[config.mk]
export PLATFORM = ihp-sg13g2
export DESIGN_NAME = uart_tx_arbiter
export DESIGN_NICKNAME = d
export VERILOG_FILES = /design/src/rtl/uart_arb_pkg.sv /design/src/rtl/uart_tx_arbiter_rr_pick.sv /design/src/rtl/uart_tx_arbiter.sv
export SDC_FILE = /design/constraint.sdc
export NUM_CORES = 1
export LEC_CHECK = 0
export BUFFER_PORTS_ARGS = -buffer_cell sg13g2_buf_4
export CORE_UTILIZATION = 54
export CTS_CLUSTER_DIAMETER = 60
export DETAILED_ROUTE_END_ITERATION = 8
export PLACE_DENSITY = 0.91
export RECOVER_POWER = 100
export REMOVE_ABC_BUFFERS = 1
export SETUP_SLACK_MARGIN = 0.5
export SYNTH_ARGS = -nofsm -noshare
export SYNTH_HDL_FRONTEND = slang
export SYNTH_SLANG_ARGS = --single-unit
export TNS_END_PERCENT = 5
[constraint.sdc]
create_clock -name clk -period 3.95 [get_ports clk]
set_input_delay 1.185 -clock clk [delete_from_list [all_inputs] [get_ports clk]]
set_output_delay 1.185 -clock clk [all_outputs]
set_load 0.05 [all_outputs]
[src/rtl/uart_arb_pkg.sv]
// Shared types for the UART transmit arbiter: FSM state encoding and the
// default header tag nibble.
package uart_arb_pkg;

    typedef enum logic [1:0] {
        IDLE    = 2'd0,
        HEADER  = 2'd1,
        PAYLOAD = 2'd2
    } arb_state_t;

    localparam logic [3:0] HDR_TAG_DEFAULT = 4'hA;

endpackage

[src/rtl/uart_tx_arbiter_rr_pick.sv]
// Combinational round-robin picker: first asserted request strictly above ptr,
// wrapping to the lowest asserted request when none lies above it.
module rr_pick #(
    parameter int N_REQ = 4,
    parameter int ID_W  = $clog2(N_REQ)
) (
    input  logic [N_REQ-1:0] req,
    input  logic [ID_W-1:0]  ptr,
    output logic [ID_W-1:0]  gnt_id,
    output logic             any
);

    logic [N_REQ-1:0] upper;

    always_comb begin
        upper  = '0;
        gnt_id = '0;
        for (int i = 0; i < N_REQ; i++) begin
            upper[i] = req[i] && (i > int'(ptr));
        end
        // The wrapped search result is overridden by any hit above the pointer.
        for (int i = N_REQ - 1; i >= 0; i--) begin
            if (req[i]) gnt_id = ID_W'(i);
        end
        for (int i = N_REQ - 1; i >= 0; i--) begin
            if (upper[i]) gnt_id = ID_W'(i);
        end
        any = |req;
    end

endmodule

[src/rtl/uart_tx_arbiter.sv]
// Round-robin packet arbiter in front of a single UART TX; holds a grant for a
// whole packet and prefixes each packet with a source-identifying header byte.
module uart_tx_arbiter
    import uart_arb_pkg::*;
#(
    parameter int         N_REQ          = 4,
    parameter int         BITS_N         = 8,
    parameter bit         HEADER_EN      = 1'b1,
    parameter logic [3:0] HDR_TAG        = HDR_TAG_DEFAULT,
    parameter int         TIMEOUT_CYCLES = 1_000_000
) (
    input  logic                      clk,
    input  logic                      rst,
    input  logic [N_REQ*BITS_N-1:0]   req_data,
    input  logic [N_REQ-1:0]          req_valid,
    input  logic [N_REQ-1:0]          req_last,
    output logic [N_REQ-1:0]          req_ready,
    output logic [BITS_N-1:0]         tx_data,
    output logic                      tx_valid,
    input  logic                      tx_ready,
    output logic [$clog2(N_REQ)-1:0]  grant_id,
    output logic                      busy,
    output logic                      abort
);

    localparam int ID_W  = $clog2(N_REQ);
    localparam int CNT_W = $clog2(TIMEOUT_CYCLES + 1);

    arb_state_t          state;
    arb_state_t          state_nxt;
    logic [ID_W-1:0]     rr_ptr;
    logic [ID_W-1:0]     pick_id;
    logic                pick_any;
    logic                full;
    logic [CNT_W-1:0]    idle_cnt;
    logic                load_hdr;
    logic                load_pay;
    logic                pkt_end;
    logic [BITS_N-1:0]   pay_byte;
    logic [BITS_N-1:0]   hdr_byte;

    rr_pick #(
        .N_REQ (N_REQ),
        .ID_W  (ID_W)
    ) u_pick (
        .req    (req_valid),
        .ptr    (rr_ptr),
        .gnt_id (pick_id),
        .any    (pick_any)
    );

    assign pay_byte = req_data[int'(grant_id)*BITS_N +: BITS_N];
    assign hdr_byte = BITS_N'({HDR_TAG, 4'(grant_id)});
    assign tx_valid = full;
    assign pkt_end  = (load_pay && req_last[grant_id]) || abort;

    always_ff @(posedge clk) begin
        if (rst) state <= IDLE;
        else     state <= state_nxt;
    end

    // Loads are only issued while the holding register is empty, so a load can
    // never coincide with a drain and tx_data stays put for the cycle after it.
    always_comb begin
        state_nxt = state;
        load_hdr  = 1'b0;
        load_pay  = 1'b0;
        req_ready = '0;
        abort     = 1'b0;
        case (state)
            IDLE: begin
                if (pick_any) state_nxt = HEADER_EN ? HEADER : PAYLOAD;
            end
            HEADER: begin
                if (!full) begin
                    load_hdr  = 1'b1;
                    state_nxt = PAYLOAD;
                end
            end
            PAYLOAD: begin
                if (!full && req_valid[grant_id]) begin
                    load_pay            = 1'b1;
                    req_ready[grant_id] = 1'b1;
                    if (req_last[grant_id]) state_nxt = IDLE;
                end else if (idle_cnt == CNT_W'(TIMEOUT_CYCLES - 1)) begin
                    abort     = 1'b1;
                    state_nxt = IDLE;
                end
            end
            default: state_nxt = IDLE;
        endcase
    end

    always_ff @(posedge clk) begin
        if (rst) begin
            rr_ptr   <= ID_W'(N_REQ - 1);
            grant_id <= '0;
            busy     <= 1'b0;
            full     <= 1'b0;
            tx_data  <= '0;
            idle_cnt <= '0;
        end else begin
            if (state == IDLE && pick_any) begin
                grant_id <= pick_id;
                busy     <= 1'b1;
            end
            if (pkt_end) begin
                rr_ptr <= grant_id;
                busy   <= 1'b0;
            end
            if (load_hdr) begin
                full    <= 1'b1;
                tx_data <= hdr_byte;
            end else if (load_pay) begin
                full    <= 1'b1;
                tx_data <= pay_byte;
            end else if (full && tx_ready) begin
                full <= 1'b0;
            end
            if (state == PAYLOAD && !load_pay && !abort) idle_cnt <= idle_cnt + CNT_W'(1);
            else                                         idle_cnt <= '0;
        end
    end

endmodule

==> results of run 1 <==
through the flow:
step                      cells  setup WS (ns)  power (W)  hold WS [ns]  area (um2)
final                       311         0.5368  0.0008327        0.2970        4819
after global routing        311         0.4254  0.0008654        0.3227        4819
after CTS                   311         0.6295  0.0008485        0.3053        4964
after detailed placement    298         0.6349  0.0006753        0.2941        4812
after global placement      298         0.6681  0.0006713        0.2827        4812
after floorplan             230         0.5059  0.0006168        0.2809        3890
worst reg2reg max path, stage by stage (launching register included):
cell and delay, ns:
dfrbpq_1 0.21, buf_1 0.20, buf_1 0.36, mux4_1 0.32, or2_1 0.11, o21ai_1 0.04
a21oi_1 0.08
where the power goes:
group	internal, W	switching, W
logic	0.0000653	0.0000724
registers	0.000512	0.00000961
clock network	0.0000865	0.0000869
total	0.000664	0.000169
cells in the mapped netlist:
| library cell | instances |
|---|---|
| mux2_1 | 6 |
| buf_2 | 1 |
| xor2_1 | 13 |
| nor4_2 | 1 |
| dfrbpq_1 | 36 |
| nand2b_1 | 3 |
| and4_1 | 1 |
| nor3_1 | 9 |
| or4_1 | 1 |
| nor2b_1 | 7 |
| and3_1 | 2 |
| xnor2_1 | 6 |
| nand2_1 | 10 |
| nand3_1 | 7 |
| nand3b_1 | 1 |
| a21oi_1 | 10 |
| or3_2 | 1 |
| mux4_1 | 10 |
| and2_1 | 10 |
| a22oi_1 | 2 |
| nor2b_2 | 1 |
| and4_2 | 1 |
| buf_4 | 2 |
| o21ai_1 | 7 |
| nor2_1 | 26 |
| tiehi | 1 |
| inv_1 | 7 |
| buf_1 | 5 |
| nor4_1 | 4 |
| or2_1 | 5 |
| buf_8 | 1 |
| nand4_1 | 7 |
logic make-up after synthesis:
logic type / Yosys count / share of synthesized area [%]
AO/OA/AOI/OAI: 19 / 4.711
multiplexers: 16 / 13.12
AND/OR/NAND/NOR: 97 / 23.71
other: 1 / 0.1944
flip-flops: 36 / 47.23
XOR/XNOR: 19 / 7.386
buffers and inverters: 16 / 3.644
worst paths after layout:
path,start,endpoint,slack (ns),cells after the start
setup / recovery,req_valid[1],req_ready[0],0.54,6
setup reg to reg,grant_id[1],tx_data[5],2.51,6
hold reg to reg,tx_data[0],tx_data[0],0.30,2
hold / removal,tx_data[0],tx_data[0],0.30,2
state kept, by name, summed over array words and instances (netlist names):
name,flops
tx_valid,1
state,2
busy,1
grant_id,2
tx_data,8
rr_ptr,2
idle_cnt,20
per-layer routing:
layer	global-route usage, %	share of wire, %
Metal2	22.69	62
Metal5	0	0.13
Metal3	9.757	35
Metal4	0.2051	3.3
cell type report:
class	instances	area (um2)
Inverter	7	38.10
Sequential cell	36	1764
Fill cell	308	1735
Tie cell	36	261.3
Multi-Input combinational cell	151	1813
Clock buffer	9	130.6
Timing Repair Buffer	68	791.1
Clock inverter	4	21.77
==> results.md, run 1 <==
* Register bit total from synthesis at 36
* Share of layout cells above drive strength 1 at 16.72%
* Post-Syn Area at 3734 um2
* Largest fanout on the critical path at 7
* Initial Util at 56.98%
* DRC at 0
* Status: completed
* P_leak at 134.1 nW
* CTS Hold Bufs at 0
* GR Util All Layers at between 7 and 8%
* Final net count at about 350
* Slew at the pin with the worst max-slew slack at roughly 0.37 ns
* Routed Antenna Nets at 0
* Most common cell after layout, fill and taps aside: buf_4
* DR vias/cell at 5.498
* Final period util at 86.41%
* Critical path's slowest cell: buf_1
* Syn. warnings at 1
* Setup TNS at 0 ns
* Max Slew Vio Count at 0
* Commonest cells after routing, fill and taps aside: buf_4 (50), dfrbpq_1 (36), tiehi (36), buf_1 (27), nor2_1 (26)
* Sequential fraction of the synthesis area at about 47%
* DRT iter0 DRCs at 80
* Core area at 6554 um2
* Cts bufs inserted at 9
* First-pass DRT Iterations at 4
* Final Hold Violating Endpoints at 0
* Horiz. Die Dim at 118.2 um
* Area of the die at 13960 um2
* Setup Buffers After CTS at 0
* Syn-to-layout area delta at 29.06%
* Final min period at 3.413 ns
* WL Metal4 at approximately 250 um
* Maximum clock insertion buffer count at 2
* Critical Path End Type: output port
* CP max stage delay at 0.24 ns
* Largest net degree at the start of global routing at 9
* Root Driver: buf_4
* WP buf/inv at 3
* Clock Skews at 0.006138 ns
* CTS tree: built
* Port Buf Inserts at ~60
* Nature of the critical path startpoint: input pin
* Peak VDD IR at slightly above 2 mV
* Tightest Hold Check Type: reg -> reg
* Post-synth cell types at 32
* Syn avg cell area at 18.30 um2
* Htree depth at 3
* DP Wirelength at 6289 um
* Most frequent CP cell: buf_1
* Rel. slew slack at between 80% and 90%
* Final GP Congestion at 0.4945
* Fmax at 0.2930 GHz
* Clk slew on worst S/H paths at 0.04 ns
* Max-fanout violation count at 0
* Setup violators final at 0
* Post_cts resized at 0
* Critical Path AT at 2.23 ns
* Initial antenna violation count at 0
* N_diodes at 0
* RSZ-0062 raised after global routing: no
* Die Y at 118.2 um
* CTS Sinks at 36
* Max-Cap Viols at 0
* P per Cell Area at 172.8 nW/um2
* Wirelength per Cell at between 20 and 25 um
* Crit path cell chain: buf_1, mux4_1, nand3b_1, buf_1, nor3_1, buf_1
* CP required at 2.76 ns
* Post-synth top area cell: dfrbpq_1
* GRT overflow at 0
* Clock Latency Late Sink at about 0.23 ns
* Post-synth top area share at 47.23%
* DR WL Metal3 at 2585 um
* Synth area leaders: dfrbpq_1 (47%), mux4_1 (10%), nor2_1 (5.1%)
* Final core occ at about three quarters
* Top delay family on crit path: buffers and inverters
* Number of global-route vias before repair at between 1500 and 2000
* Cells after Synth at 204
* Row count at 21
* # Taps at 0
* Total wire length at 7431 um
* Via count at 1710
* First-pass GRT wire length at about 12000 um
* Io pins at 60
* Routed Metal2 length at between 4000 and 5000 um
* Worst Path Class, Setup: in -> out
Power figures use the tool's default switching activity.
==> inputs of run 2 (changes only) <==
--- a/config.mk
+++ b/config.mk
@@ -6,6 +6,7 @@
 export NUM_CORES = 1
 export LEC_CHECK = 0
 export BUFFER_PORTS_ARGS = -buffer_cell sg13g2_buf_4
+export CORE_MARGIN = 17
 export CORE_UTILIZATION = 54
 export CTS_CLUSTER_DIAMETER = 60
 export DETAILED_ROUTE_END_ITERATION = 8
@@ -13,6 +14,7 @@
 export RECOVER_POWER = 100
 export REMOVE_ABC_BUFFERS = 1
 export SETUP_SLACK_MARGIN = 0.5
+export SKIP_LAST_GASP = 1
 export SYNTH_ARGS = -nofsm -noshare
 export SYNTH_HDL_FRONTEND = slang
 export SYNTH_SLANG_ARGS = --single-unit
==> run 2 against run 1 <==
Compared with the run above: non-clock buffer count grew 1; first-iteration DRC count shrank 2.5%; register-to-register slack got worse by 0.27 ns; cell area rose by 0.15%; global-route usage grew 0.28 points; utilization increased by 0.11 points; sequential power about the same; largest cell class unchanged; highest routed layer is now Metal4; fmax decreased by 0.80%; clock-buffer cell count unchanged; setup slack worse by 0.028 ns.
==> results.md, run 2 (same netlist as run 1, synthesis figures left out) <==
* Setup violators final at 0
* CTS Sinks at 36
* Tightest Hold Check Type: reg -> reg
* Final net count at 353
* Fmax at 0.2906 GHz
* Clock Skews at 0.004089 ns
* DR vias/cell at 5.529
* Row count at 21
* Peak VDD IR at 2.569 mV
* Worst Path Class, Setup: in -> out
* Syn-to-layout area delta at 29.25%
* Status: completed
* Top delay family on crit path: simple AND/OR/NAND/NOR gates
* Final core occ at roughly three quarters
* Max Slew Vio Count at 0
* Placed inst area at about 4800 um2
* Initial Util at 56.98%
* Flop pwr share at 62.8%
* Critical Path End Type: output port
* Logic gate share of total power at 16.6%
* Net switching power at 0.0001677 W
* Number of fillers in the final layout at 306
* Share of layout cells above drive strength 1 at 16.67%
* CTS tree: built
* DR WL Metal3 at between 2000 and 3000 um
* Top reg by flops: idle_cnt
* Max-Cap Viols at 0
* Critical path's slowest cell: nor4_1
* WP buf/inv at 2
* Via count at roughly 1700
* Rel. slew slack at between 80 and 90%
* # Taps at 0
* Largest fanout on the critical path at 5
* Routed Metal2 length at 4795 um
* DRT iter0 DRCs at between 70 and 80
* Core area at 6554 um2
* Io pins at 60
* Slew at the pin with the worst max-slew slack at 0.3477 ns
* Sw Ratio at 20.17%
* Biggest regs: idle_cnt: 20 flops, tx_data: 8 flops
* Horiz. Die Dim at 117.2 um
* GRT overflow at 0
* Largest net degree at the start of global routing at 9
* Commonest cells after routing, fill and taps aside: buf_4 (50), dfrbpq_1 (36), tiehi (36), buf_1 (28), nor2_1 (26)
* N_diodes at 0
* Port Buf Inserts at 59
* CTS Hold Bufs at 0
* Critical Path AT at between 2 and 2.5 ns
* WL Metal4 at 115 um
* DRC at 0
* P_leak at 134.6 nW
* Setup TNS at 0 ns
* Crit path cell chain: buf_1, mux4_1, nor2b_1, nor4_1, and2_1, buf_1
* Setup Buffers After CTS at 0
* Area of the die at 13730 um2
* Clock Latency Late Sink at 0.22 ns
* Final period util at 87.11%
* P per Cell Area at 172.3 nW/um2
* Post-route cell area at 4826 um2
* Post_cts resized at 0
* Final min period at 3.441 ns
* CP required at 2.76 ns
* Max-fanout violation count at 0
* Routed Antenna Nets at 0
* Maximum clock insertion buffer count at 2
* Most common cell after layout, fill and taps aside: buf_4
* RSZ-0062 raised after global routing: no
* Max Used Layer: Metal4
* Wirelength per Cell at 24.11 um
* CP max stage delay at between 0.2 and 0.3 ns
* Die Y at 117.2 um
* Power Internal at 0.0006637 W
* First-pass GRT wire length at 11920 um
* Cts bufs inserted at 9
* DP Wirelength at 6146 um
* Final Hold Violating Endpoints at 0
* Initial antenna violation count at 0
* Number of global-route vias before repair at 1801
* First-pass DRT Iterations at 4
* Clock share of power at 20.6%
* Nature of the critical path startpoint: input pin
* Htree depth at 3
* Clk slew on worst S/H paths at 0.04 ns
* Most frequent CP cell: buf_1
* Root Driver: buf_4
* Max reg flops at 20
* GR Util All Layers at 8.007%
* Total wire length at ~7500 um
* Final GP Congestion at around 0.5
-- run 2: cell count changes in the layout (fill, tap and decap cells not counted) --
cell / change
buf_1: +1
-- run 2: metrics by stage --
step | instances | total power (W) | hold WS (ns) | setup slack [ns]
after global placement | 299 | 0.0006712 | 0.2811 | 0.7622
after detailed placement | 299 | 0.0006749 | 0.2909 | 0.7305
after floorplan | 230 | 0.0006168 | 0.2809 | 0.5059
after CTS | 312 | 0.0008466 | 0.2962 | 0.7308
after global routing | 312 | 0.0008651 | 0.3181 | 0.4321
final | 312 | 0.0008316 | 0.2917 | 0.5092
-- run 2: final timing paths --
check | from | end | slack, ns | depth (start not counted)
hold / removal | tx_data[0] | tx_data[0] | 0.29 | 2
setup / recovery | req_valid[1] | abort | 0.51 | 6
setup reg to reg | grant_id[1] | rr_ptr[0] | 2.24 | 6
hold reg to reg | tx_data[0] | tx_data[0] | 0.29 | 2
-- run 2: power groups by stage --
stage | clock network, W | logic [W] | registers, W
CTS | 0.000176 | 0.000148 | 0.000523
floorplan | 0 | 0.0000647 | 0.000552
global route | 0.000193 | 0.000149 | 0.000523
global placement | 0 | 0.000143 | 0.000528
detailed placement | 0 | 0.000146 | 0.000529
finish | 0.000171 | 0.000138 | 0.000522
-- run 2: final cells by class --
type                       count  area, um2  share of cell area [%]
tie                           36      261.3                   5.414
clock buffer                   9      130.6                   2.707
sequential                    36       1764                   36.54
inverter                       7      38.10                  0.7895
multi-input combinational    151       1813                   37.56
clock inverter                 4      21.77                  0.4511
timing repair buffer          69      798.3                   16.54
-- run 2: worst reg2reg max path, stage by stage, from the launching register on --
cell and delay, ns:
dfrbpq_1 0.21, buf_1 0.21, buf_1 0.35, mux4_1 0.32, and2_1 0.10, o21ai_1 0.20, mux2_1 0.22
-- run 2: routing by layer --
metal	track usage, %	vias up
Metal1	-	928
Metal2	23.51	769
Metal3	10.18	28
Metal4	0.1385	0
Metal5	0	-
==> inputs of run 3 (changes only) <==
--- a/config.mk
+++ b/config.mk
@@ -6,11 +6,13 @@
 export NUM_CORES = 1
 export LEC_CHECK = 0
 export BUFFER_PORTS_ARGS = -buffer_cell sg13g2_buf_4
+export CELL_PAD_IN_SITES_DETAIL_PLACEMENT = 0
+export CELL_PAD_IN_SITES_GLOBAL_PLACEMENT = 1
 export CORE_MARGIN = 17
-export CORE_UTILIZATION = 54
+export CORE_UTILIZATION = 46
 export CTS_CLUSTER_DIAMETER = 60
 export DETAILED_ROUTE_END_ITERATION = 8
-export PLACE_DENSITY = 0.91
+export PLACE_DENSITY = 0.95
 export RECOVER_POWER = 100
 export REMOVE_ABC_BUFFERS = 1
 export SETUP_SLACK_MARGIN = 0.5
==> run 3 against run 2 <==
Compared with the run above: sequential share of layout area rose by 0.055 points; wire length fell by 4.3%; critical path type unchanged; utilization fell by 12 points; cell area fell by 0.15%; clock power barely moved; setup slack improved by 0.025 ns; clock skew fell by 0.0017 ns; largest power group unchanged; largest cell class unchanged; clock-buffer cell count did not move; combinational power barely moved; final cell count fell by 0.32%; die area rose by 12%; via count fell by 2.7%.
==> results.md, run 3 (same netlist as run 1, synthesis figures left out) <==
* Status: completed
* Port Buf Inserts at 59
* Final Hold Violating Endpoints at 0
* Row count at 23
* Most common cell after layout, fill and taps aside: buf_4
* CP required at 2.76 ns
* Fmax at ~0.29 GHz
* Critical Path End Type: output port
* Slew at the pin with the worst max-slew slack at ~0.35 ns
* Clock Skews at 0.002415 ns
* Core area at 7804 um2
* Commonest cells after routing, fill and taps aside: buf_4 (50), dfrbpq_1 (36), tiehi (36), buf_1 (27), nor2_1 (26)
* Top reg by flops: idle_cnt
* Area of the multi-input gates at 1813 um2
* GR Util All Layers at 6.813%
* Htree depth at 3
* Wirelength per Cell at 23.16 um
* Worst R2R Setup Slack at 2.48 ns
* Tightest Hold Check Type: reg -> reg
* Power, Total at 0.0008275 W
* First-pass GRT wire length at 11470 um
* Setup Buffers After CTS at 0
* Number of fillers in the final layout at around 430
* GRT overflow at 0
* P_leak at 206.5 nW
* Max reg flops at 20
* Biggest regs: idle_cnt: 20 flops, tx_data: 8 flops
* Clock Latency Late Sink at 0.22 ns
* # Taps at 0
* Nature of the critical path startpoint: input pin
* Peak VDD IR at 1.527 mV
* Final net count at 352
* Final period util at 86.47%
* Worst Path Class, Setup: in -> out
* Total wire length at ~7200 um
* Max-Cap Viols at 0
* Setup TNS at 0 ns
* Clk slew on worst S/H paths at 0.04 ns
* Max Slew Vio Count at 0
* Area of the die at 15400 um2
* Logic gate share of total power at between 15 and 20%
* Clock share of power at 20.5%
* Final min period at 3.415 ns
* CTS Hold Bufs at 0
* Die Y at around 120 um
* Net switching power at around 0.00016 W
* Sw Ratio at 19.78%
* Power Internal at 0.0006636 W
* DP Wirelength at 5962 um
* Cts bufs inserted at 9
* Largest fanout on the critical path at 5
* Initial Util at 47.85%
* Critical Path AT at 2.23 ns
* Setup violators final at 0
* Seq. cell area at 1764 um2
* Syn-to-layout area delta at 29.06%
* CTS tree: built
* RSZ-0062 raised after global routing: no
* DRT iter0 DRCs at 125
* Root Driver: buf_4
* P per Cell Area at about 170 nW/um2
* Post_cts resized at 0
* Flop pwr share at around 63%
* Horiz. Die Dim at 124.1 um
* Max-fanout violation count at 0
* Initial antenna violation count at 0
* First-pass DRT Iterations at 4
* N_diodes at 0
* Io pins at 60
* Largest net degree at the start of global routing at 9
* Routed Antenna Nets at 0
* Maximum clock insertion buffer count at 2
* DRC at 0
* Via count at approximately 1700
* Share of layout cells above drive strength 1 at 16.72%
* DR vias/cell at between 5 and 6
* Rel. slew slack at 85.92%
* CTS Sinks at 36
* Final GP Congestion at 0.4809
* Number of global-route vias before repair at roughly 1800
-- run 3: power by group through the flow --
stage | clock, W | combinational (W) | sequential [W]
final | 0.000169 | 0.000136 | 0.000522
after detailed placement | 0 | 0.000147 | 0.000528
after floorplan | 0 | 0.0000647 | 0.000552
after global routing | 0.000191 | 0.000148 | 0.000523
after global placement | 0 | 0.000145 | 0.000527
after CTS | 0.000175 | 0.000147 | 0.000522
-- run 3: area by class of cell --
type | count | share of cell area, %
clock inverter | 4 | 0.4518
tie | 36 | 5.422
sequential | 36 | 36.60
clock buffer | 9 | 2.711
multi-input combinational | 151 | 37.61
inverter | 7 | 0.7907
timing repair buffer | 68 | 16.42
-- run 3: layer usage --
| layer | track usage (%) | wire length (um) |
|---|---|---|
| Metal5 | 0 | 0 |
| Metal4 | 0 | 62 |
| Metal3 | 8.830 | 2560 |
| Metal2 | 19.91 | 4580 |
-- run 3: worst max-delay path: stages --
cell     delay (ns)
buf_1          0.09
mux4_1         0.21
nor2b_1        0.11
nor4_1         0.27
and2_1         0.15
buf_1          0.22
-- run 3: path summary, 6_finish.rpt --
check                                  end  depth (start not counted)    startpoint
worst max-delay path                 abort                          6  req_valid[1]
worst min-delay path            tx_data[1]                          2    tx_data[1]
worst max register to register   rr_ptr[1]                          5   idle_cnt[0]
worst min register to register  tx_data[1]                          2    tx_data[1]
-- run 3: metrics by stage --
stage	instances	hold slack, ns	worst slack (ns)	util (%)	area (um2)
floorplan	230	0.2809	0.5059	-	3890
global placement	298	0.2835	0.7725	61.66	4812
detailed placement	298	0.2899	0.7510	61.66	4812
CTS	311	0.3027	0.7473	63.61	4964
global route	311	0.3165	0.4162	61.75	4819
finish	311	0.2924	0.5345	61.75	4819
